This design was run with a modified .lib file in place of the original IHP SG13G2 PDK's. Gate delays, capacitances and power were changed (see the excerpt below), so these are not the results of the original IHP SG13G2. The PDK's .lef, .gds and wire RC files are unchanged.

[src/rtl/cnc_pkg.sv]
// Shared constants for the CNC step generator: axis field layout inside a
// segment entry, default timing parameters and the segment state encoding.
package cnc_pkg;

   localparam int DIV_DEF   = 100;
   localparam int TICKS_DEF = 10;
   localparam int PW_DEF    = 50;
   localparam int DIR_W     = 1;

   typedef enum logic {
      IDLE = 1'b0,
      RUN  = 1'b1
   } seg_state_t;

   // Each axis field is a VW-bit magnitude with the direction bit on top.
   function automatic int fld_lo(input int a, input int vw);
      return a * (vw + DIR_W);
   endfunction

   function automatic int fld_dir(input int a, input int vw);
      return a * (vw + DIR_W) + vw;
   endfunction

endpackage

[src/rtl/seg_fifo.sv]
// Synchronous segment FIFO with occupancy count and a flush that overrides
// push and pop in the same cycle.
module seg_fifo #(
   parameter int WIDTH = 16,
   parameter int DEPTH = 4
) (
   input  logic                         clk,
   input  logic                         rst,
   input  logic                         push,
   input  logic                         pop,
   input  logic                         flush,
   input  logic [WIDTH-1:0]             din,
   output logic [WIDTH-1:0]             dout,
   output logic [$clog2(DEPTH+1)-1:0]   level,
   output logic                         full,
   output logic                         empty
);

   localparam int AW = $clog2(DEPTH);
   localparam int LW = $clog2(DEPTH + 1);

   logic [WIDTH-1:0] mem [DEPTH];
   logic [AW-1:0]    wptr, rptr;
   logic             do_push, do_pop;

   assign full    = (level == LW'(DEPTH));
   assign empty   = (level == '0);
   assign do_push = push && !full && !flush;
   assign do_pop  = pop && !empty && !flush;
   assign dout    = mem[rptr];

   always_ff @(posedge clk or posedge rst) begin
      if (rst) begin
         wptr  <= '0;
         rptr  <= '0;
         level <= '0;
      end else if (flush) begin
         wptr  <= '0;
         rptr  <= '0;
         level <= '0;
      end else begin
         if (do_push) wptr <= wptr + 1'b1;
         if (do_pop)  rptr <= rptr + 1'b1;
         case ({do_push, do_pop})
            2'b10:   level <= level + 1'b1;
            2'b01:   level <= level - 1'b1;
            default: level <= level;
         endcase
      end
   end

   // Storage needs no reset; the pointers define what is valid.
   always_ff @(posedge clk) begin
      if (do_push) mem[wptr] <= din;
   end

endmodule

[src/rtl/dda_multi_axis_pulse_gen.sv]
// N-axis DDA step generator: segments from a shared FIFO run in lock-step for
// TICKS ticks each; per-axis accumulators emit PW-wide STEP pulses.
module dda_multi_axis_pulse_gen
   import cnc_pkg::*;
#(
   parameter int NAXIS = 2,
   parameter int VW    = 7,
   parameter int NW    = 8,
   parameter int DEPTH = 4,
   parameter int DIV   = DIV_DEF,
   parameter int TICKS = TICKS_DEF,
   parameter int PW    = PW_DEF
) (
   input  logic                        clk,
   input  logic                        rst,
   input  logic [NAXIS*(VW+1)-1:0]     seg_data,
   input  logic                        wr_valid,
   output logic                        wr_ready,
   input  logic [NW-1:0]               n_div,
   input  logic [NAXIS-1:0]            ls,
   output logic [NAXIS-1:0]            step,
   output logic [NAXIS-1:0]            dir,
   output logic [$clog2(DEPTH+1)-1:0]  level,
   output logic                        full,
   output logic                        empty,
   output logic                        busy,
   output logic                        seg_start,
   output logic                        underrun
);

   localparam int SW  = NAXIS * (VW + 1);
   localparam int TW  = (DIV > 1) ? $clog2(DIV) : 1;
   localparam int CW  = (TICKS > 1) ? $clog2(TICKS) : 1;
   localparam int NW1 = NW + 1;

   seg_state_t               state, state_nxt;
   logic [TW-1:0]            tcnt, tcnt_nxt;
   logic [CW-1:0]            scnt;
   logic [NAXIS-1:0][VW-1:0] mag_q;
   logic [NW-1:0]            ndiv_q;
   logic [SW-1:0]            head;
   logic                     tick, lim, push, seg_end, load, dry, ev;
   logic                     fifo_full, fifo_empty;

   assign lim      = |ls;
   assign tick     = (tcnt == TW'(DIV - 1));
   assign tcnt_nxt = tick ? '0 : tcnt + 1'b1;
   assign wr_ready = !fifo_full && !lim;
   assign push     = wr_valid && wr_ready;
   assign seg_end  = (state == RUN) && (scnt == CW'(TICKS - 1));
   assign load     = tick && !lim && !fifo_empty && ((state == IDLE) || seg_end);
   assign dry      = tick && !lim && fifo_empty && seg_end;
   // The closing tick of a segment only evaluates the DDA if a new segment loads.
   assign ev       = tick && !lim && (load || ((state == RUN) && !seg_end));
   assign busy     = (state == RUN);
   assign full     = fifo_full;
   assign empty    = fifo_empty;

   seg_fifo #(.WIDTH(SW), .DEPTH(DEPTH)) u_fifo (
      .clk   (clk),
      .rst   (rst),
      .push  (push),
      .pop   (load),
      .flush (lim),
      .din   (seg_data),
      .dout  (head),
      .level (level),
      .full  (fifo_full),
      .empty (fifo_empty)
   );

   always_ff @(posedge clk or posedge rst) begin
      if (rst) tcnt <= '0;
      else     tcnt <= tcnt_nxt;
   end

   always_comb begin
      state_nxt = state;
      if (lim)       state_nxt = IDLE;
      else if (load) state_nxt = RUN;
      else if (dry)  state_nxt = IDLE;
   end

   always_ff @(posedge clk or posedge rst) begin
      if (rst) begin
         state     <= IDLE;
         scnt      <= '0;
         mag_q     <= '0;
         ndiv_q    <= '0;
         dir       <= '0;
         seg_start <= 1'b0;
         underrun  <= 1'b0;
      end else begin
         state     <= state_nxt;
         seg_start <= load;
         if (lim || dry) begin
            scnt  <= '0;
            mag_q <= '0;
         end else if (load) begin
            scnt   <= '0;
            ndiv_q <= n_div;
            for (int a = 0; a < NAXIS; a++) begin
               mag_q[a] <= head[fld_lo(a, VW) +: VW];
               dir[a]   <= head[fld_dir(a, VW)];
            end
         end else if (tick && (state == RUN)) begin
            scnt <= scnt + 1'b1;
         end
         if (dry)       underrun <= 1'b1;
         else if (push) underrun <= 1'b0;
      end
   end

   for (genvar a = 0; a < NAXIS; a++) begin : g_axis
      logic [VW-1:0] mag_in;
      logic [NW-1:0] nd, acc;
      logic [NW:0]   mag_x, cm, sum;
      logic          hit, pend, stp;

      // On the load tick the new segment's values are used directly.
      assign mag_in = load ? head[fld_lo(a, VW) +: VW] : mag_q[a];
      assign nd     = load ? n_div : ndiv_q;
      assign mag_x  = NW1'(mag_in);
      assign cm     = (mag_x > {1'b0, nd}) ? {1'b0, nd} : mag_x;
      assign sum    = {1'b0, acc} + cm;
      assign hit    = (nd != '0) && (sum >= {1'b0, nd});

      always_ff @(posedge clk or posedge rst) begin
         if (rst) begin
            acc  <= '0;
            pend <= 1'b0;
            stp  <= 1'b0;
         end else if (lim) begin
            acc  <= '0;
            pend <= 1'b0;
            stp  <= 1'b0;
         end else begin
            if (ev) begin
               pend <= hit;
               if (nd != '0) acc <= hit ? NW'(sum - {1'b0, nd}) : sum[NW-1:0];
            end else if (tick) begin
               pend <= 1'b0;
            end
            // Pulse occupies the tail of the period following the decision.
            stp <= pend && (tcnt_nxt >= TW'(DIV - PW));
         end
      end

      assign step[a] = stp;
   end

endmodule

[config.mk]
export PLATFORM = ihp-sg13g2
export DESIGN_NAME = dda_multi_axis_pulse_gen
export DESIGN_NICKNAME = d
export VERILOG_FILES = /design/src/rtl/cnc_pkg.sv /design/src/rtl/seg_fifo.sv /design/src/rtl/dda_multi_axis_pulse_gen.sv
export SDC_FILE = /design/constraint.sdc
export NUM_CORES = 1
export LEC_CHECK = 0
export ABC_CLOCK_PERIOD_IN_PS = 4800
export BUFFER_PORTS_ARGS = -buffer_cell sg13g2_buf_2
export CORE_MARGIN = 24
export CORE_UTILIZATION = 40
export CTS_BUF_LIST = sg13g2_buf_16
export CTS_CLUSTER_SIZE = 5
export DETAILED_ROUTE_END_ITERATION = 10
export GPL_ROUTABILITY_DRIVEN = 0
export LIB_FILES = /design/modified/sg13g2_stdcell_typ_1p20V_25C.lib
export PLACE_DENSITY = 0.55
export REMOVE_ABC_BUFFERS = 1
export SYNTH_ARGS = -nofsm -noshare
export SYNTH_HDL_FRONTEND = slang
export SYNTH_SLANG_ARGS = --single-unit
[constraint.sdc]
create_clock -name clk -period 4.8 [get_ports clk]
set_clock_uncertainty 0.05 [all_clocks]
set_input_delay 0.96 -clock clk [delete_from_list [all_inputs] [get_ports clk]]
set_output_delay 0.96 -clock clk [all_outputs]
set_load 0.01 [all_outputs]
[ihp-sg13g2_excerpts/config.mk]
# Some lines of ihp-sg13g2/config.mk
# The design's config.mk overrides what is set with ?=.
export DONT_USE_CELLS += \
sg13g2_lgcp_1 \
sg13g2_sighold \
sg13g2_slgcp_1 \
sg13g2_dfrbp_2
export CORE_MARGIN ?= 17.5
export PLACE_DENSITY ?= 0.65
export MIN_ROUTING_LAYER    ?= Metal2
export MAX_ROUTING_LAYER    ?= Metal5
[ihp-sg13g2_excerpts/tech.lef]
# Some lines of ihp-sg13g2/lef/sg13g2_tech.lef
LAYER Metal1
  TYPE ROUTING ;
  DIRECTION HORIZONTAL ;
  PITCH 0.42 ;
  WIDTH 0.16 ;
END Metal1
LAYER Metal2
  TYPE ROUTING ;
  DIRECTION VERTICAL ;
  PITCH 0.48 ;
  WIDTH 0.20 ;
END Metal2
LAYER Metal3
  TYPE ROUTING ;
  DIRECTION HORIZONTAL ;
  PITCH 0.42 ;
  WIDTH 0.20 ;
END Metal3
LAYER Metal4
  TYPE ROUTING ;
  DIRECTION VERTICAL ;
  PITCH 0.48 ;
  WIDTH 0.20 ;
END Metal4
LAYER Metal5
  TYPE ROUTING ;
  DIRECTION HORIZONTAL ;
  PITCH 0.42 ;
  WIDTH 0.20 ;
END Metal5
# Some lines of ihp-sg13g2/lef/sg13g2_stdcell.lef
SITE CoreSite
  CLASS CORE ;
  SIZE 0.48 BY 3.78 ;
END CoreSite
[ihp-sg13g2_excerpts/setRC.tcl]
# Some lines of ihp-sg13g2/setRC.tcl
# Resistance in kohm and capacitance in pF, per um of wire. Final timing uses extracted values instead.
set_layer_rc -layer Metal2 -resistance 2.53519E-03 -capacitance 1.69121E-04
set_layer_rc -layer Metal3 -resistance 1.54329E-03 -capacitance 1.82832E-04
set_layer_rc -layer Metal4 -resistance 6.31424E-04 -capacitance 1.66454E-04
set_layer_rc -layer Metal5 -resistance 6.84051E-04 -capacitance 8.57431E-05
set_wire_rc -signal -resistance 2.07259E-03 -capacitance 1.73072E-04
set_wire_rc -clock -resistance 2.48603E-03 -capacitance 1.44812E-04
[ihp-sg13g2_excerpts/modified/cells.lib]
/* modified .lib: these are not the original PDK's values */
/* Excerpt of the modified library that the flow read. It holds, for a selection of cell families,
   the type with the most total area after synthesis of the first run. It also covers part of the
   worst setup path after layout of the first run. Some of that path's arcs have their delay table,
   with only the index points near the path's slews and loads. Where several tables fit an arc's
   edges, the slowest sets its delay; tables that set no delay on this path are left out. Further
   tables are examples, with their first few index points only. Other cells, attributes and tables
   are omitted. */
/* /design/modified/sg13g2_stdcell_typ_1p20V_25C.lib (modified) */
library (sg13g2_stdcell_typ_1p20V_25C) {
  delay_model : table_lookup;
  capacitive_load_unit (1,pf);
  leakage_power_unit : "1pW";
  time_unit : "1ns";
  voltage_unit : "1V";
  nom_voltage : 1.2;
  power_lut_template (POWER_7x7ds1) {
    variable_1 : input_transition_time;
    variable_2 : total_output_net_capacitance;
  }
  lu_table_template (TIMING_DELAY_7x7ds1) {
    variable_1 : input_net_transition;
    variable_2 : total_output_net_capacitance;
  }
  power_lut_template (passive_POWER_7x1ds1) {
    variable_1 : input_transition_time;
  }
  cell (sg13g2_a21oi_1) {
    area : 9.072;
    cell_leakage_power : 130.504;
    pin (Y) {
      direction : "output";
      function : "!((A1*A2)+B1)";
      timing () {
        related_pin : "A2";
        timing_sense : negative_unate;
        timing_type : combinational;
        cell_fall (TIMING_DELAY_7x7ds1) {
          index_1 ("0.0966, 0.174, 0.3294");
          index_2 ("0.001, 0.0234");
          values ( \
            "0.0609212, 0.14749", \
            "0.076823, 0.174655", \
            "0.0989402, 0.219456" \
          );
        }
      }
    }
    pin (A1) {
      direction : "input";
      capacitance : 0.00322489;
    }
    pin (A2) {
      direction : "input";
      capacitance : 0.00326295;
    }
    pin (B1) {
      direction : "input";
      capacitance : 0.00307977;
    }
  }
  cell (sg13g2_and2_1) {
    area : 9.072;
    cell_leakage_power : 129.353;
    pin (X) {
      direction : "output";
      function : "(A*B)";
      timing () {
        related_pin : "A";
        timing_sense : positive_unate;
        timing_type : combinational;
        cell_rise (TIMING_DELAY_7x7ds1) {
          index_1 ("0.0186, 0.0966");
          index_2 ("0.001, 0.0234, 0.039");
          values ( \
            "0.0483972, 0.0986099, 0.130513", \
            "0.0718957, 0.122819, 0.154667" \
          );
        }
      }
    }
    pin (A) {
      direction : "input";
      capacitance : 0.00183064;
    }
    pin (B) {
      direction : "input";
      capacitance : 0.00182601;
    }
  }
  cell (sg13g2_buf_1) {
    area : 7.2576;
    cell_leakage_power : 75.0156;
    pin (X) {
      direction : "output";
      function : "A";
      timing () {
        related_pin : "A";
        timing_sense : positive_unate;
        timing_type : combinational;
        cell_rise (TIMING_DELAY_7x7ds1) {
          index_1 ("0.0186, 0.0966, 0.174, 0.3294");
          index_2 ("0.001, 0.0234, 0.039, 0.0648");
          values ( \
            "0.0447308, 0.103784, 0.143002, 0.207737", \
            "0.0746769, 0.134305, 0.173588, 0.238221", \
            "0.0934092, 0.153701, 0.192909, 0.257651", \
            "0.119617, 0.182434, 0.221567, 0.286017" \
          );
        }
      }
    }
    pin (A) {
      direction : "input";
      capacitance : 0.00185598;
    }
  }
  cell (sg13g2_dfrbpq_1) {
    area : 48.9888;
    cell_leakage_power : 597.304;
    pin (Q) {
      direction : "output";
      function : "IQ";
      timing () {
        related_pin : "CLK";
        timing_sense : non_unate;
        timing_type : rising_edge;
        cell_rise (TIMING_DELAY_7x7ds1) {
          index_1 ("0.0186, 0.0966");
          index_2 ("0.001, 0.0234");
          values ( \
            "0.151623, 0.214909", \
            "0.188067, 0.251911" \
          );
        }
      }
    }
    pin (CLK) {
      direction : "input";
      capacitance : 0.00216035;
      internal_power () {
        rise_power (passive_POWER_7x1ds1) {
          index_1 ("0.0186, 0.0966, 0.174");
          values ( \
            "0.0131457, 0.012686, 0.0127174" \
          );
        }
      }
    }
    pin (D) {
      direction : "input";
      capacitance : 0.0011073;
    }
    pin (RESET_B) {
      direction : "input";
      capacitance : 0.00396759;
    }
    ff (IQ,IQN) {
      clear : "RESET_B'";
      clocked_on : "CLK";
      next_state : "D";
    }
  }
  cell (sg13g2_inv_1) {
    area : 5.4432;
    cell_leakage_power : 44.7323;
    pin (Y) {
      direction : "output";
      function : "!(A)";
    }
    pin (A) {
      direction : "input";
      capacitance : 0.00312552;
    }
  }
  cell (sg13g2_inv_4) {
    area : 10.8864;
    pin (Y) {
      direction : "output";
      function : "!(A)";
      timing () {
        related_pin : "A";
        timing_sense : negative_unate;
        timing_type : combinational;
        cell_rise (TIMING_DELAY_7x7ds1) {
          index_1 ("0.3294, 0.6408");
          index_2 ("0.001, 0.0936");
          values ( \
            "0.0340063, 0.157023", \
            "0.0405211, 0.212501" \
          );
        }
      }
    }
    pin (A) {
      direction : "input";
      capacitance : 0.012231;
    }
  }
  cell (sg13g2_mux2_1) {
    area : 18.144;
    cell_leakage_power : 317.777;
    pin (X) {
      direction : "output";
      function : "(!S*A0)+(S*A1)";
      timing () {
        related_pin : "S";
        timing_sense : positive_unate;
        timing_type : combinational;
        when : "(!A0 * A1)";
        cell_rise (TIMING_DELAY_7x7ds1) {
          index_1 ("0.0966, 0.174, 0.3294");
          index_2 ("0.001, 0.0234");
          values ( \
            "0.120219, 0.194281", \
            "0.144918, 0.220152", \
            "0.181593, 0.259397" \
          );
        }
      }
      internal_power () {
        related_pin : "S";
        rise_power (POWER_7x7ds1) {
          index_1 ("0.0186, 0.0966");
          index_2 ("0.001, 0.0234");
          values ( \
            "0.0142505, 0.0148481", \
            "0.0141071, 0.0146744" \
          );
        }
      }
    }
    pin (A0) {
      direction : "input";
      capacitance : 0.00300299;
    }
    pin (A1) {
      direction : "input";
      capacitance : 0.00311538;
    }
    pin (S) {
      direction : "input";
      capacitance : 0.00545433;
    }
  }
  cell (sg13g2_nand2_1) {
    area : 7.2576;
    cell_leakage_power : 49.5598;
    pin (Y) {
      direction : "output";
      function : "!(A*B)";
    }
    pin (A) {
      direction : "input";
      capacitance : 0.00219331;
    }
    pin (B) {
      direction : "input";
      capacitance : 0.00226337;
    }
  }
  cell (sg13g2_nand3_1) {
    area : 9.072;
    pin (Y) {
      direction : "output";
      function : "!(A*B*C)";
      timing () {
        related_pin : "C";
        timing_sense : negative_unate;
        timing_type : combinational;
        cell_fall (TIMING_DELAY_7x7ds1) {
          index_1 ("0.0186, 0.0966, 0.174");
          index_2 ("0.001, 0.0234, 0.039");
          values ( \
            "0.0497215, 0.167486, 0.248335", \
            "0.0721168, 0.194674, 0.275956", \
            "0.0869034, 0.217659, 0.300013" \
          );
        }
      }
    }
    pin (A) {
      direction : "input";
      capacitance : 0.00218863;
    }
    pin (B) {
      direction : "input";
      capacitance : 0.00228721;
    }
    pin (C) {
      direction : "input";
      capacitance : 0.00226417;
    }
  }
  cell (sg13g2_nor2_1) {
    area : 7.2576;
    cell_leakage_power : 63.8511;
    pin (Y) {
      direction : "output";
      function : "!(A+B)";
    }
    pin (A) {
      direction : "input";
      capacitance : 0.00218929;
    }
    pin (B) {
      direction : "input";
      capacitance : 0.00210172;
    }
  }
  cell (sg13g2_nor4_2) {
    area : 21.7728;
    pin (Y) {
      direction : "output";
      function : "!(A+B+C+D)";
      timing () {
        related_pin : "B";
        timing_sense : negative_unate;
        timing_type : combinational;
        cell_rise (TIMING_DELAY_7x7ds1) {
          index_1 ("0.0186, 0.0966");
          index_2 ("0.001, 0.0468");
          values ( \
            "0.101082, 0.362149", \
            "0.125183, 0.387513" \
          );
        }
      }
    }
    pin (A) {
      direction : "input";
      capacitance : 0.00414639;
    }
    pin (B) {
      direction : "input";
      capacitance : 0.00411636;
    }
    pin (C) {
      direction : "input";
      capacitance : 0.00408388;
    }
    pin (D) {
      direction : "input";
      capacitance : 0.00398446;
    }
  }
  cell (sg13g2_o21ai_1) {
    area : 9.072;
    cell_leakage_power : 78.5168;
    pin (Y) {
      direction : "output";
      function : "!((A1+A2)*B1)";
      timing () {
        related_pin : "A1";
        timing_sense : negative_unate;
        timing_type : combinational;
        cell_fall (TIMING_DELAY_7x7ds1) {
          index_1 ("0.0186, 0.0966");
          index_2 ("0.001, 0.0234, 0.039, 0.0648");
          values ( \
            "0.0375376, 0.114521, 0.166938, 0.253396", \
            "0.0593019, 0.14301, 0.195805, 0.282417" \
          );
        }
      }
    }
    pin (A1) {
      direction : "input";
      capacitance : 0.00279839;
    }
    pin (A2) {
      direction : "input";
      capacitance : 0.0027727;
    }
    pin (B1) {
      direction : "input";
      capacitance : 0.00266399;
    }
  }
  cell (sg13g2_or3_1) {
    area : 12.7008;
    cell_leakage_power : 141.431;
    pin (X) {
      direction : "output";
      function : "(A+B+C)";
    }
    pin (A) {
      direction : "input";
      capacitance : 0.00254235;
    }
    pin (B) {
      direction : "input";
      capacitance : 0.00247708;
    }
    pin (C) {
      direction : "input";
      capacitance : 0.00235502;
    }
  }
  cell (sg13g2_or4_1) {
    area : 14.5152;
    pin (X) {
      direction : "output";
      function : "(A+B+C+D)";
      timing () {
        related_pin : "A";
        timing_sense : positive_unate;
        timing_type : combinational;
        cell_fall (TIMING_DELAY_7x7ds1) {
          index_1 ("0.0186, 0.0966, 0.174");
          index_2 ("0.001, 0.0234");
          values ( \
            "0.14347, 0.210435", \
            "0.163633, 0.230581", \
            "0.178177, 0.245608" \
          );
        }
      }
    }
    pin (A) {
      direction : "input";
      capacitance : 0.00253609;
    }
    pin (B) {
      direction : "input";
      capacitance : 0.00244721;
    }
    pin (C) {
      direction : "input";
      capacitance : 0.0024151;
    }
    pin (D) {
      direction : "input";
      capacitance : 0.00233464;
    }
  }
  cell (sg13g2_tiehi) {
    area : 7.2576;
    cell_leakage_power : 49.3562;
    pin (L_HI) {
      direction : "output";
      function : "1";
    }
  }
  cell (sg13g2_xnor2_1) {
    area : 14.5152;
    cell_leakage_power : 118.808;
    pin (Y) {
      direction : "output";
      function : "!(A^B)";
      timing () {
        related_pin : "A";
        timing_sense : non_unate;
        timing_type : combinational;
        cell_rise (TIMING_DELAY_7x7ds1) {
          index_1 ("0.0186, 0.0966, 0.174");
          index_2 ("0.001, 0.0234");
          values ( \
            "0.0495005, 0.169638", \
            "0.0745634, 0.198911", \
            "0.090133, 0.224194" \
          );
        }
      }
      internal_power () {
        related_pin : "B";
        rise_power (POWER_7x7ds1) {
          index_1 ("0.0186, 0.0966, 0.174");
          index_2 ("0.001, 0.0234");
          values ( \
            "0.0120911, 0.0120408", \
            "0.0115786, 0.0118182", \
            "0.011587, 0.0118394" \
          );
        }
      }
    }
    pin (A) {
      direction : "input";
      capacitance : 0.00567801;
    }
    pin (B) {
      direction : "input";
      capacitance : 0.00513919;
    }
  }
}
The following results are with the modified .lib, not the original.
# == Word-level counts from Yosys, hierarchy flattened ==
# Memories as Yosys holds them, arrays and structs flattened.
# Cells that the tools add are included.
# word_totals
ff_bits,65
mem_bits_rw,64
input_bits,29
output_inout_bits,13
word_cells,121
n_memories,1
# mem_list
name,words,width,rd,rd_clocked_by_memory_dff,wr,line_no,text
u_fifo.mem,4,16,1,0,1,seg_fifo.sv:22,logic [WIDTH-1:0] mem [DEPTH];
# op_classes
addsub,10
order_cmp,5
eq_ne,5
n_mux,39
n_bitwise,2
n_reduce_logical,41
# op_table
operator,n
$mux W8,11
$mux W14,2
$mux W7,3
$logic_and A1 B1 Y1,19
$add A8 B8 Y9,2
$ge A9 B8 Y1,2
$gt A7 B8 Y1,2
$sub A8 B8 Y8,2
$mux W1,14
$mux W4,3
$reduce_bool A2 Y1,6
$reduce_bool A3 Y1,4
$mux W2,4
$reduce_bool A8 Y1,1
$add A7 B1 Y7 const B,1
$eq A7 B7 Y1 const B,1
$ge A7 B6 Y1 const B,1
$pmux W3 S2,1
$add A2 B1 Y2 const B,2
$add A4 B1 Y4 const B,1
$eq A4 B4 Y1 const B,1
$logic_not A1 Y1,4
$reduce_and A2 Y1,2
$add A3 B1 Y3 const B,1
9 further kinds,12

# == Logic depth before layout (Yosys ltp) ==
# Gate-level depths: netlist of the first run.
# depth
ltp_word,15
mapped_depth,27
mapped_depth_nobuf,20

# == By module ==
# Synthesis of the first run repeated with hierarchy kept, for this count alone.
# hier_totals
hier_cells,1002
area_unflattened_um2,16290.9
# by_module_without_submodules
module,instances,cells_each,area_each_um2,seq_area_each_um2
dda_multi_axis_pulse_gen,1,792,10225.3,2841.4
seg_fifo,1,210,6065.5,3478.2

# == Least setup slack after synthesis of the first run ==
# OpenSTA, ideal clock, no wires.
# synth_timing
path_kind,input to register
startpoint,input ls[0]
endpoint,register g_axis[0].acc[0]
setup_time_ns,0.117
arrival_time_ns,3.541
required_ns,4.633
path_slack_ns,1.093
cell_stages,24
path_buffers,5
path_cell_list,nor2_1 > nand2b_1 > nand3b_1 > buf_4 > inv_4 > mux2_2 > buf_8 > a221oi_1 > a221oi_1 > buf_4 > a21oi_2 > mux2_1 > nor4_2 > a221oi_1 > a21o_2 > nand3_1 > nand3_1 > a221oi_1 > buf_4 > o21ai_1 > buf_4 > a21oi_2 > mux2_1 > or4_1
# synth_between
elab_chain_cells,15
word_cells_on_any_way,23
classes_between,2 x add/sub; 2 x order compare; 7 x mux; 12 x reduce/logical
# synth_rtl
item,line_no,text
start: declaration,dda_multi_axis_pulse_gen.sv:20,"input logic [NAXIS-1:0] ls,"
$reduce_or A2 Y1 *,dda_multi_axis_pulse_gen.sv:45,assign lim = |ls;
$logic_not A1 Y1,"dda_multi_axis_pulse_gen.sv:51, dda_multi_axis_pulse_gen.sv:54",
$logic_and A1 B1 Y1,"dda_multi_axis_pulse_gen.sv:51, dda_multi_axis_pulse_gen.sv:54",
$logic_and A1 B1 Y1 (2 in series),dda_multi_axis_pulse_gen.sv:51,assign load = tick && !lim && !fifo_empty && ((state == IDLE) || seg_end);
$mux W7 or $mux W8 (tied branches),--,
$gt A7 B8 Y1,dda_multi_axis_pulse_gen.sv:124,"assign cm = (mag_x > {1'b0, nd}) ? {1'b0, nd} : mag_x;"
$mux W8,dda_multi_axis_pulse_gen.sv:124,
$add A8 B8 Y9,dda_multi_axis_pulse_gen.sv:125,"assign sum = {1'b0, acc} + cm;"
$ge A9 B8 Y1,dda_multi_axis_pulse_gen.sv:126,"assign hit = (nd != '0) && (sum >= {1'b0, nd});"
$logic_and A1 B1 Y1,dda_multi_axis_pulse_gen.sv:126,
$mux W8 (2 in series),dda_multi_axis_pulse_gen.sv:140,"if (nd != '0) acc <= hit ? NW'(sum - {1'b0, nd}) : sum[NW-1:0];"
$mux W8,dda_multi_axis_pulse_gen.sv:138,if (ev) begin
$mux W8,dda_multi_axis_pulse_gen.sv:133,end else if (lim) begin
end signal: assignment,dda_multi_axis_pulse_gen.sv:140,
end: declaration,dda_multi_axis_pulse_gen.sv:116,"logic [NW-1:0] nd, acc;"
# Every way passes the cells marked *; elsewhere a longest branch is shown, timed or not. The select of a mux whose other input is x is not followed.
# A chain may end at the register's enable or synchronous reset.

# == Final worst setup path of the first run ==
# Ends and elaborated chain as after synthesis.

# == Cells and area after synthesis of the first run, for the excerpt's cell types ==
# synth_cells_by_type
cell,n,total_area_um2
dfrbpq_1,129,6319.6
mux2_1,112,2032.1
xnor2_1,44,638.7
nor2_1,76,551.6
nand2_1,64,464.5
a21oi_1,50,453.6
nand3_1,50,453.6
o21ai_1,48,435.5
buf_1,59,428.2
inv_1,57,310.3
and2_1,25,226.8
nor4_2,6,130.6
or3_1,10,127.0
or4_1,5,72.6
inv_4,1,10.9
tiehi,1,7.3
types not in the excerpt (22),255,3490.0
all cells,992,16152.7

# == Cell delays on the worst setup path of the routed design of the first run ==
# Extracted parasitics: loads include the wires, and delays are computed at the effective capacitance, not at the whole load.
# layout_path_start
path_kind,input to register
port_arrival_ns,0.9600
# layout_arcs
cell,arc,edges,input_wire_delay_ns,input_transition_ns,load_cap_pF,arc_delay_ns
buf_2,A->X,fall->fall,0.0000,0.0001,0.0066,0.0539
nor2_1,A->Y,fall->rise,0.0000,0.0205,0.0113,0.0976
nand2b_1,B->Y,rise->fall,0.0002,0.1019,0.0168,0.1203
nand3b_1,A_N->Y,fall->fall,0.0002,0.0992,0.0487,0.3454
inv_4,A->Y,fall->rise,0.0018,0.3729,0.0359,0.0837
buf_1,A->X,rise->rise,0.0003,0.0726,0.0458,0.1808
mux2_1,S->X,rise->rise,0.0003,0.1724,0.0064,0.1624
nand3_1,B->Y,rise->fall,0.0000,0.0460,0.0289,0.2027
a21oi_2,A1->Y,fall->rise,0.0004,0.2196,0.0505,0.2205
buf_1,A->X,rise->rise,0.0006,0.1949,0.0280,0.1690
a21oi_1,A2->Y,rise->fall,0.0004,0.1088,0.0082,0.0916
nor4_2,B->Y,fall->rise,0.0001,0.0608,0.0114,0.1734
a221oi_1,A1->Y,rise->fall,0.0001,0.1460,0.0141,0.1429
a21o_2,A2->X,fall->fall,0.0001,0.1158,0.0101,0.1505
nand3_1,B->Y,fall->rise,0.0001,0.0356,0.0141,0.0650
nand3_1,C->Y,rise->fall,0.0001,0.0652,0.0127,0.1262
a221oi_1,B2->Y,fall->rise,0.0001,0.1209,0.0026,0.1322
buf_1,A->X,rise->rise,0.0000,0.0904,0.0233,0.1314
o21ai_1,A1->Y,rise->fall,0.0003,0.0914,0.0339,0.1762
a21oi_2,A2->Y,fall->rise,0.0004,0.1695,0.0302,0.1590
mux2_1,S->X,rise->fall,0.0012,0.1306,0.0040,0.2014
or4_1,A->X,fall->fall,0.0000,0.0404,0.0029,0.1549
# layout_path_end
arrival_time_ns,4.3078
required_ns,4.8671
path_slack_ns,0.5593

The following results are with the modified .lib, not the original.
==> key figures, run 1 <==
Run status
  • Status: finished with violations
  • Failing checks: fanout limit

Layout
  • Ratio of cells with drive above 1 in the final layout: about a tenth
  • Design Area, Final: roughly 0.019 mm^2
  • Fin nets: 1152
  • Finished Core Util: roughly 48%
  • FILL cells: around 2.3k
  • Final Non-Filler Cells: between 1k and 1.5k
  • Area Growth Syn to Fin: 16.4%
  • ANT cells: 0

Clocking
  • Longest Clk Path Bufs: 3
  • Post-CTS sizing: 0
  • CTS Sinks: 129
  • Post-cts hold buffer count: 0
  • Depth of the CTS H-tree: 5
  • Post-CTS Setup Bufs: 0
  • Worst-path clk slew: approximately 0.020 ns
  • Clock Latency Late Sink: approximately 0.25 ns
  • TritonCTS clock tree: built
  • Clk root buf: buf_16
  • CTS buffer count: a little under 50

Min path
  • Hold wc startpoint: g_axis[0].pend$_DFFE_PP0P_
  • Worst Hold Path Cells: 1
  • Worst Hold Class: flop to flop
  • Hold endpoint: g_axis[0].stp$_DFF_PP0_

Setup path
  • Crit path kind: primary input to flop
  • Reg2Reg Launch Point: u_fifo.rptr[0]$_DFFE_PP0P_
  • CP Data Arrival Time: around 4.3 ns
  • Crit end category: flop
  • Reg2reg path depth: 20
  • CP startpoint kind: primary input
  • Crit path max fanout: 8
  • Reg-to-reg setup timing slack: just under 0.9 ns
  • Crit path required time: just under 5 ns
  • Reg2reg end: g_axis[1].acc[0]$_DFFE_PP0P_

Logic synthesis
  • Sequential area share after synthesis: 39.1%
  • Syn avg cell area: approximately 16 um^2
  • Synth Flop Type: dfrbpq_1
  • Synth Register Bits: 129
  • Synth Cell Area: 0.0162 mm^2
  • Synth Instances: between 900 and 1k
  • Yosys warns: 1
  • Netlist cell types: 38

Floorplanning
  • Rows: 52
  • Initial Utilization: about two fifths
  • Die W: around 250 um
  • Die height: about 250 um
  • I/O pins: 42
  • Core box area: a little under 0.04 mm^2
  • Tap cell count: 0
  • Die area: slightly above 0.06 mm^2

Power
  • Pwr per Cell Area: ~220 mW/mm^2
  • Max IR drop VDD: 16.1 mV
  • Leak Pwr: approximately 1200 nW

Timing
  • Worst slew pin tran: approximately 0.45 ns
  • Fin crit period: 4.24 ns
  • Setup TNS: 0 ns
  • Max Slew Vio Count: 0
  • Setup Viol. Count Final: 0
  • Relative slew slack: between 80 and 90%
  • RSZ-0062 raised after global routing: no
  • F_max: approximately 240 MHz
  • Final Hold Viols: 0
  • Final period util: roughly nine tenths
  • Max-fanout violation count: 1
  • Worst setup margin: approximately 0.56 ns

GRT
  • Initial antenna violation count: 0
  • First-pass GRT wire length: around 52 mm
  • Largest net degree at the start of global routing: 17
  • Global router's overall resource usage: under 10%
  • GRT Residual Overflow: 0
  • Vias in the first global route: ~7.6k

Drt
  • Vias per cell: around 6.6
  • WL/cell: 29.6 um
  • # DRC: 0
  • Final wirelength: between 30 and 40 mm
  • DR pass1 iterations: 5
  • Via count: about 7.4k
  • Starting DRT DRC Count: 425
  • Antenna-violating nets left: 0

Job
  • Max cap viols: 0

Placement
  • HPWL after DPL: roughly 26 mm
  • PortBufs: about 40
  • Pre-CTS setup slack: between 0.3 and 0.4 ns
  • Post-DP Area: between 0.015 and 0.02 mm^2
  • Placed insts: between 1k and 1.5k
## report_power, final
part | total, mW | internal, mW | switching, mW
clock | 2.08 | 1.65 | 0.421
sequential | 1.86 | 1.83 | 0.0232
combinational | 0.182 | 0.112 | 0.0700
total | 4.11 | 3.60 | 0.514
## cells in the final DEF (no fill, tap or decap), drive strengths merged
cell,Yosys,routed
a221oi,20,20
nor2b,5,5
and4,5,5
a21oi,55,55
nand2b,29,29
xor2,17,17
a21o,20,20
and2,25,25
nand3b,7,7
or2,9,9
inv,58,59
nand2,67,67
nor3,22,22
nor2,76,76
tiehi,1,64
o21ai,48,48
mux4,16,16
a22oi,25,25
dfrbpq,129,129
nand3,50,50
or4,5,5
nand4,19,19
xnor2,44,44
or3,10,10
nor4,16,16
mux2,114,114
buf,89,155
and3,11,11
## cell families (layout without fill, tap and decap cells)
| kind of cell | Yosys count | in the layout | synth area share (%) |
|---|---|---|---|
| XOR/XNOR | 61 | 61 | 5.48 |
| buffers and inverters | 147 | 214 | 7.47 |
| AND/OR/NAND/NOR | 356 | 356 | 20.3 |
| multiplexers | 130 | 130 | 16.6 |
| other | 1 | 64 | 0.0449 |
| flip-flops | 129 | 129 | 39.1 |
| AO/OA/AOI/OAI | 168 | 168 | 11.0 |
## worst max-delay path, stage by stage
cell and delay, ns:
buf_2 0.05, nor2_1 0.10, nand2b_1 0.12, nand3b_1 0.35
inv_4 0.08, buf_1 0.18, mux2_1 0.16, nand3_1 0.20
a21oi_2 0.22, buf_1 0.17, a21oi_1 0.09, nor4_2 0.17
a221oi_1 0.14, a21o_2 0.15, nand3_1 0.06, nand3_1 0.13
a221oi_1 0.13, buf_1 0.13, o21ai_1 0.18, a21oi_2 0.16
mux2_1 0.20, or4_1 0.15
## state kept, by name (all words and copies together), names as in the netlist, 3 cells and up
register and count:
scnt 4, mag_q 14, tcnt 7, u_fifo.mem 64, g_axis.acc 16, u_fifo.level 3
ndiv_q 8
## how the worst max path moves through the flow
stage | startpoint | depth (start not counted) | slack [ns] | to
after CTS | ls[0] | 22 | 0.59 | g_axis[0].acc[0]$_DFFE_PP0P_
after detailed placement | ls[0] | 22 | 0.36 | g_axis[0].acc[0]$_DFFE_PP0P_
after floorplan | ls[0] | 19 | -0.27 | g_axis[1].acc[0]$_DFFE_PP0P_
after global routing | ls[0] | 21 | 0.25 | g_axis[0].acc[0]$_DFFE_PP0P_
after global placement | ls[0] | 22 | 0.47 | g_axis[0].acc[0]$_DFFE_PP0P_
final | ls[0] | 22 | 0.56 | g_axis[0].acc[0]$_DFFE_PP0P_
## metal layers
layer	part of all wire, %	wire length [um]	GRT usage (%)
Metal2	51	16900	17.1
Metal3	46	15200	11.9
Metal4	3.5	1160	0
Metal5	0.039	13	0
## Yosys cell counts, types with 10 or more instances
cell        n  area (um^2)
buf_4      10          145
mux4_1     16          610
xor2_1     17          247
nor2_1     76          552
nand4_1    19          207
or3_1      10          127
inv_1      57          310
and3_1     11          140
dfrbpq_1  129         6320
buf_2      11         99.8
nor4_1     10          109
and2_1     25          227
a22oi_1    25          271
a21oi_1    50          454
xnor2_1    44          639
buf_1      59          428
nor3_1     21          191
o21ai_1    48          435
nand3_1    50          454
a221oi_1   20          290
nand2b_1   29          263
mux2_1    112         2030
nand2_1    64          464
a21o_1     19          241
## area by class of cell
| class | instances | area [um^2] | area share, % |
|---|---|---|---|
| clock buffers | 49 | 2220 | 11.8 |
| flip-flops and latches | 129 | 6320 | 33.6 |
| tie cells | 64 | 464 | 2.47 |
| clock inverters | 1 | 5.44 | 0.0290 |
| multi-input cells | 715 | 8620 | 45.9 |
| repair buffers | 106 | 844 | 4.49 |
| inverters | 58 | 321 | 1.71 |
## per-stage QoR
stage	hold slack (ns)	total power, mW
after global placement	0.196	2.05
after CTS	0.198	4.13
final	0.195	4.11
after global routing	0.213	4.20
after floorplan	0.179	1.99
after detailed placement	0.193	2.05
Note: power is estimated with default switching activity, not from simulation.
==> run 2: changes to the inputs <==
- CTS_BUF_LIST: sg13g2_buf_16 -> unset
- CTS_CLUSTER_SIZE: 5 -> unset
- PLACE_DENSITY: 0.55 -> 0.54
- SYNTH_HIERARCHICAL: unset -> 1
The following results are with the modified .lib, not the original.
==> run 2 against run 1 <==
- the flow still finishes with violations (fanout limit)
- global-route usage grew 0.053 points
- area after synthesis up 0.85%
- sequential cell count stayed put
- die area increased by 0.69%
- largest power group is now registers
- highest routed layer is now Metal4
==> key figures, run 2 <==
GRT
  • Initial antenna violation count: 0 (unchanged)
  • Global router's overall resource usage: 7.19% (+0.053 points)
  • Vias in the first global route: 7664 (+0.46%)
  • GRT Residual Overflow: 0 (unchanged)
  • First-pass GRT wire length: 52.1 mm (+0.98%)
  • Largest net degree at the start of global routing: 17 (unchanged)

Drt
  • Via count: 7396 (+0.26%)
  • # DRC: 0 (unchanged)
  • DR pass1 iterations: 5 (unchanged)
  • Final wirelength: 33.4 mm (+0.46%)
  • Antenna-violating nets left: 0 (unchanged)
  • WL/cell: 29.4 um (-0.69%)
  • Starting DRT DRC Count: 377 (-11%)
  • Vias per cell: 6.52 (-0.89%)

Logic synthesis
  • Synth Cell Area: 0.0163 mm^2 (+0.85%)
  • Commonest cells in the netlist: 129 x dfrbpq_1, 85 x mux2_1, 79 x nor2_1, 62 x o21ai_1, 59 x a21oi_1
  • Mux cell area share after synthesis: 14.2% (-2.4 points)
  • Yosys warns: 4 (+3)
  • Post-synthesis simple-gate area fraction: 22.5% (+2.2 points)
  • Compound-gate portion of the synthesized area: 11.2% (+0.15 points)
  • Netlist cell types: 41 (+7.9%)
  • Count leader, synth: dfrbpq_1
  • Top cell type by total area after synthesis: dfrbpq_1
  • Leading post-synthesis cells by cell area: dfrbpq_1 39%, mux2_1 9.5%, xnor2_1 4.2%
  • Post-synth top area share: 38.8% (-0.33 points)
  • XOR/XNOR Fraction of Synth Area: 5.44% (-0.047 points)
  • Synth Flop Type: dfrbpq_1
  • Syn avg cell area: 16.3 um^2 (-0.15%)
  • Largest family of logic cells by synthesized area: simple AND/OR/NAND/NOR gates
  • Sequential area share after synthesis: 38.8% (-0.33 points)
  • Synth Register Bits: 129 (unchanged)
  • Synth Instances: 1002 (+1.0%)

Floorplanning
  • Die W: 250 um (+0.35%)
  • Die height: 250 um (+0.35%)
  • Die area: 0.0624 mm^2 (+0.69%)
  • Core box area: 0.0396 mm^2 (+0.48%)
  • Rows: 52 (unchanged)
  • I/O pins: 42 (unchanged)
  • Tap cell count: 0 (unchanged)
  • Initial Utilization: 41.1% (+0.15 points)

Timing
  • F_max: 232 MHz (-1.8%)
  • Setup TNS: 0 ns (unchanged)
  • Final period util: 90.0% (+1.6 points)
  • RSZ-0062 raised after global routing: no
  • Fin crit period: 4.32 ns (+0.0779 ns)
  • Worst slew pin tran: 0.516 ns (+0.0663 ns)
  • Max-fanout violation count: 1 (unchanged)
  • Max Slew Vio Count: 0 (unchanged)
  • Setup Viol. Count Final: 0 (unchanged)
  • Final Hold Viols: 0 (unchanged)
  • Relative slew slack: 79.4% (-2.6 points)

Power
  • Pwr per Cell Area: 189 mW/mm^2 (-14%)
  • Leak Pwr: 1250 nW (+2.3%)
  • Max IR drop VDD: 5.57 mV (-65%)
  • Pwr Total: 3.42 mW (-17%)

Setup path
  • Crit path required time: 4.94 ns (+0.07 ns)
  • Crit-path max cell delay: 0.44 ns (+0.09 ns)
  • Crit end category: flop
  • Crit path kind: primary input to flop
  • CP max stage cell: nand4_1
  • CP startpoint kind: primary input
  • Crit path max fanout: 8 (unchanged)
  • CP Data Arrival Time: 4.46 ns (+0.15 ns)
  • Cell breakdown of the critical path: buf_2 > or3_1 > nor4_2 > nand2_1 > inv_8 > buf_1 > mux2_1 > a221oi_1 > or2_1 > nand4_1 > mux2_1 > nor3_1 > a21o_1 > xnor2_1 > a221oi_1 > or2_1 > o21ai_1 > and4_1 > nor4_2 > mux2_1 > mux2_1
  • CP most frequent cell: mux2_1

Job
  • Max cap viols: 0 (unchanged)

Clocking
  • Clk root buf: buf_8
  • Depth of the CTS H-tree: 5 (unchanged)
  • Post-cts hold buffer count: 0 (unchanged)
  • Clock Latency Late Sink: 0.31 ns (+0.06 ns)
  • Post-CTS Setup Bufs: 0 (unchanged)
  • TritonCTS clock tree: built
  • CTS Sinks: 129 (unchanged)
  • Post-CTS sizing: 0 (unchanged)
  • Longest Clk Path Bufs: 3 (unchanged)
  • CTS buffer count: 49 (unchanged)
  • Worst-path clk slew: 0.03 ns (about the same)

Min path
  • Worst Hold Class: flop to flop

Placement
  • Post-DP Area: 0.0166 mm^2 (+0.25%)
  • HPWL after DPL: 25.6 mm (-0.86%)
  • PortBufs: 41 (unchanged)

Layout
  • Design Area, Final: 0.0181 mm^2 (-3.6%)
  • Area Growth Syn to Fin: 11.2%
  • FILL cells: 2358 (+2.8%)
  • Commonest non-fill, non-tap cell in the layout: dfrbpq_1
  • Regs by FF count: u_fifo/mem: 64 flops, g_axis.acc: 16 flops, mag_q: 14 flops
  • Most frequent cells in the layout: 129 x dfrbpq_1, 85 x mux2_1, 79 x nor2_1, 64 x buf_1, 64 x tiehi
  • ANT cells: 0 (unchanged)
  • Ratio of cells with drive above 1 in the final layout: 10.1% (+0.42 points)
  • Finished Core Util: 45.7% (-1.9 points)
  • Fin nets: 1165 (+1.1%)
  • Top reg by flops: u_fifo/mem
  • Max FFs per register: 64 (unchanged)

Run status
  • Status: finished with violations
  • Failing checks: fanout limit
-- run 2: cell types whose count changed in the layout (fill, tap and decap cells not counted), sizes merged, moves of 8 or more --
cell | before | now
nor3 | 22 | 35
nand2 | 67 | 50
nand4 | 19 | 32
a21oi | 55 | 63
mux2 | 114 | 93
o21ai | 48 | 62
nand2b | 29 | 20
nor2b | 5 | 23
a22oi | 25 | 17
or4 | 5 | 15
nand3 | 50 | 32
-- run 2: final timing paths --
kind	startpoint	end	slack (ns)	cells after the start
worst min-delay path	g_axis[1].pend$_DFFE_PP0P_	g_axis[1].stp$_DFF_PP0_	0.19	1
worst max register to register	u_fifo/level[2]$_DFFE_PP0P_	g_axis[0].acc[1]$_DFFE_PP0P_	0.80	21
max in group asynchronous	rst	g_axis[0].acc[7]$_DFFE_PP0P_	2.99	6
worst min register to register	g_axis[1].pend$_DFFE_PP0P_	g_axis[1].stp$_DFF_PP0_	0.19	1
min in group asynchronous	rst	u_fifo/wptr[0]$_DFFE_PP0P_	0.90	2
worst max-delay path	ls[0]	g_axis[0].acc[1]$_DFFE_PP0P_	0.48	21
-- run 2: final cells by class --
| class | count | area (um^2) | share of cell area, % |
|---|---|---|---|
| Tie cell | 64 | 464 | 2.56 |
| Clock buffer | 50 | 1510 | 8.35 |
| Sequential cell | 129 | 6320 | 34.9 |
| Multi-Input combinational cell | 734 | 8680 | 47.9 |
| Inverter | 52 | 303 | 1.67 |
| Timing Repair Buffer | 106 | 846 | 4.67 |
-- run 2: cells by family after synthesis --
group,after synthesis
compound gates,177
xor+xnor,61
buf+inv,138
flops,129
mux,109
other cells,1
simple gates,387
-- run 2: per-stage QoR --
step                      hold slack, ns  cells  worst slack (ns)
after floorplan                    0.175    979             0.577
after global placement             0.185   1085             0.354
after detailed placement           0.186   1085             0.190
after CTS                          0.196   1135             0.541
after global routing               0.211   1135             0.132
final                              0.195   1135             0.481
-- run 2: per-layer routing --
metal / track usage, % / up-vias / wire [um]
Metal3: 11.9 / 133 / 15200
Metal2: 17.4 / 3400 / 17300
Metal5: 0 / - / 0
Metal1: - / 3863 / -
Metal4: 0.0627 / 0 / 946
-- run 2: power breakdown --
group	switching, mW	internal (mW)
Clock	0.360	1.11
Sequential	0.0125	1.78
Combinational	0.0625	0.0942
-- run 2: worst max-delay path: cells and delay by family --
kind	cells	cell delay [ns]
compound gates	4	0.63
buf+inv	3	0.26
mux	4	0.84
simple gates	9	1.65
xor+xnor	1	0.10
==> run 3: changes to the inputs <==
- CELL_PAD_IN_SITES_DETAIL_PLACEMENT: unset -> 1
- CELL_PAD_IN_SITES_GLOBAL_PLACEMENT: unset -> 2
- CORE_MARGIN: 24 -> unset
- PLACE_DENSITY: 0.54 -> 0.76
- SLEW_MARGIN: unset -> 40
The following results are with the modified .lib, not the original.
==> run 3 against run 2 <==
- the run still ends with fanout limit unresolved
- combinational power about the same
- count of clock-buffer cells in the layout is the same
- sequential share of layout area decreased by 0.13 points
- sequential power about the same
- via count rose by 0.96%
- power rose by 0.29%
- worst setup slack better by 0.19 ns
==> key figures, run 3 (synthesis gave the netlist of run 2 again) <==
Run status
  • Status: finished with violations
  • Failing checks: fanout limit

Floorplanning
  • Initial Utilization: 40.4% (-0.68 points)
  • Core box area: 0.0403 mm^2 (+1.7%)
  • Die area: 0.0561 mm^2 (-10%)
  • Die W: 237 um (-5.2%)
  • Die height: 237 um (-5.2%)
  • I/O pins: 42 (unchanged)
  • Rows: 53 (+1.9%)
  • Tap cell count: 0 (unchanged)

Clocking
  • TritonCTS clock tree: built
  • Longest Clk Path Bufs: 3 (unchanged)
  • Clk root buf: buf_8
  • CTS Sinks: 129 (unchanged)
  • Post-CTS Setup Bufs: 0 (unchanged)
  • Post-cts hold buffer count: 0 (unchanged)
  • Post-CTS sizing: 0 (unchanged)
  • Worst-path clk slew: 0.02 ns (about the same)
  • CTS buffer count: 49 (unchanged)
  • Depth of the CTS H-tree: 5 (unchanged)
  • Clock Latency Late Sink: 0.31 ns (about the same)

Layout
  • Area Growth Syn to Fin: 11.6%
  • Max FFs per register: 64 (unchanged)
  • Regs by FF count: u_fifo/mem: 64 flops, g_axis.acc: 16 flops, mag_q: 14 flops
  • ANT cells: 0 (unchanged)
  • Design Area, Final: 0.0182 mm^2 (+0.36%)
  • Commonest non-fill, non-tap cell in the layout: dfrbpq_1
  • Ratio of cells with drive above 1 in the final layout: 10.1% (-0.080 points)
  • Top reg by flops: u_fifo/mem
  • Final Non-Filler Cells: 1144 (+0.79%)
  • Most frequent cells in the layout: 129 x dfrbpq_1, 85 x mux2_1, 79 x nor2_1, 73 x buf_1, 64 x tiehi
  • Fin nets: 1174 (+0.77%)
  • FILL cells: 2734 (+16%)

Power
  • Power share of the sequential group: 52.4% (about the same)
  • Max IR drop VDD: 3.05 mV (-45%)
  • Pwr per Cell Area: 188 mW/mm^2 (about the same)
  • Net Sw Power: 0.444 mW (+2.2%)
  • Clock power frac: 43.0% (about the same)
  • Cell Int Power: 2.98 mW (about the same)
  • Pwr Total: 3.43 mW (+0.29%)
  • Leak Pwr: 1190 nW (-4.3%)
  • Switch share: 13.0% (+0.24 points)
  • Combinational power share: 4.7% (about the same)

Setup path
  • Reg2reg path depth: 24 (+14%)
  • Crit path kind: primary input to flop
  • Crit path required time: 4.93 ns (about the same)
  • Crit path max fanout: 8 (unchanged)
  • CP startpoint kind: primary input
  • Reg2Reg Launch Point: u_fifo/level[2]$_DFFE_PP0P_
  • CP Data Arrival Time: 4.26 ns (-0.20 ns)
  • Crit end category: flop
  • Crit. Startpoint: ls[0]

Timing
  • Final Hold Viols: 0 (unchanged)
  • Fin crit period: 4.13 ns (-0.185 ns)
  • Relative slew slack: 82.4% (+3.0 points)
  • Setup Viol. Count Final: 0 (unchanged)
  • Worst slew pin tran: 0.440 ns (-0.0762 ns)
  • Max Slew Vio Count: 0 (unchanged)
  • RSZ-0062 raised after global routing: no
  • Max-fanout violation count: 1 (unchanged)
  • Final period util: 86.1% (-3.9 points)
  • F_max: 242 MHz (+4.5%)
  • Worst setup margin: 0.667 ns (+0.185 ns)
  • Setup TNS: 0 ns (unchanged)

Placement
  • Placed insts: 1094 (+0.83%)
  • HPWL after DPL: 27.5 mm (+7.2%)
  • Pre-CTS setup slack: 0.410 ns (+0.220 ns)
  • PortBufs: 41 (unchanged)
  • Post-DP Area: 0.0167 mm^2 (+0.39%)

Drt
  • # DRC: 0 (unchanged)
  • Antenna-violating nets left: 0 (unchanged)
  • WL/cell: 30.9 um (+4.9%)
  • Final wirelength: 35.3 mm (+5.8%)
  • Vias per cell: 6.53 (+0.17%)
  • Starting DRT DRC Count: 364 (-3.4%)
  • Via count: 7467 (+0.96%)
  • DR pass1 iterations: 4 (-1)

Min path
  • Worst Hold Class: flop to flop
  • Hold wc startpoint: g_axis[1].pend$_DFFE_PP0P_
  • Worst Hold Path Cells: 1 (unchanged)

GRT
  • Largest net degree at the start of global routing: 17 (unchanged)
  • Vias in the first global route: 8085 (+5.5%)
  • GRT Residual Overflow: 0 (unchanged)
  • Initial antenna violation count: 0 (unchanged)
  • Global router's overall resource usage: 8.45% (+1.3 points)
  • First-pass GRT wire length: 55.0 mm (+5.6%)

Job
  • Max cap viols: 0 (unchanged)
==> run 3: cell count changes in the layout (fill, tap and decap cells not counted) <==
cell | before | now
buf_1 | 64 | 73
==> run 3: final cells by class <==
cell class,count,area [um^2],area share [%]
sequential,129,6320,34.7
inverter,52,303,1.67
tie,64,464,2.55
multi-input combinational,734,8680,47.7
timing repair buffer,115,911,5.01
clock buffer,50,1510,8.32
==> run 3: critical path, cell delays in order <==
cell,delay (ns)
buf_2,0.05
or3_1,0.12
nor4_2,0.12
nand2_1,0.18
inv_8,0.03
buf_2,0.13
buf_1,0.16
mux2_2,0.24
a21oi_1,0.17
nand2_1,0.22
o21ai_1,0.16
nand2_1,0.08
a221oi_1,0.24
xnor2_1,0.13
a221oi_1,0.28
nor4_1,0.10
or4_1,0.19
nor3_1,0.11
or4_1,0.11
buf_1,0.13
nand4_1,0.11
nand2b_1,0.06
mux2_1,0.16
==> run 3: power by group through the flow <==
stage	Sequential [mW]	Clock, mW	Combinational (mW)
3_5_place_dp	1.81	0	0.158
4_1_cts	1.80	1.48	0.159
2_1_floorplan	1.80	0	0.114
6_report	1.79	1.47	0.160
5_1_grt	1.80	1.54	0.174
3_3_place_gp	1.81	0	0.156
==> run 3: stage by stage <==
stage	utilization, %	hold WS, ns
2_1_floorplan	-	0.175
3_3_place_gp	41.4	0.189
3_5_place_dp	41.4	0.187
4_1_cts	45.1	0.198
5_1_grt	45.1	0.208
6_report	45.1	0.196
==> run 3: final timing paths <==
kind | slack (ns) | endpoint
setup / recovery | 0.67 | g_axis[1].acc[0]$_DFFE_PP0P_
hold / removal | 0.20 | g_axis[1].stp$_DFF_PP0_
setup reg to reg | 0.91 | g_axis[1].acc[0]$_DFFE_PP0P_
hold reg to reg | 0.20 | g_axis[1].stp$_DFF_PP0_
max in group asynchronous | 2.83 | g_axis[0].acc[6]$_DFFE_PP0P_
min in group asynchronous | 0.84 | dir[0]$_DFFE_PP0P_
==> run 3: routing by layer <==
metal | global-route usage [%] | vias to the layer above | wire length (um)
Metal3 | 13.8 | 62 | 15700
Metal2 | 20.7 | 3520 | 19100
Metal1 | - | 3885 | -
Metal5 | 0 | - | 0
Metal4 | 0 | 0 | 490
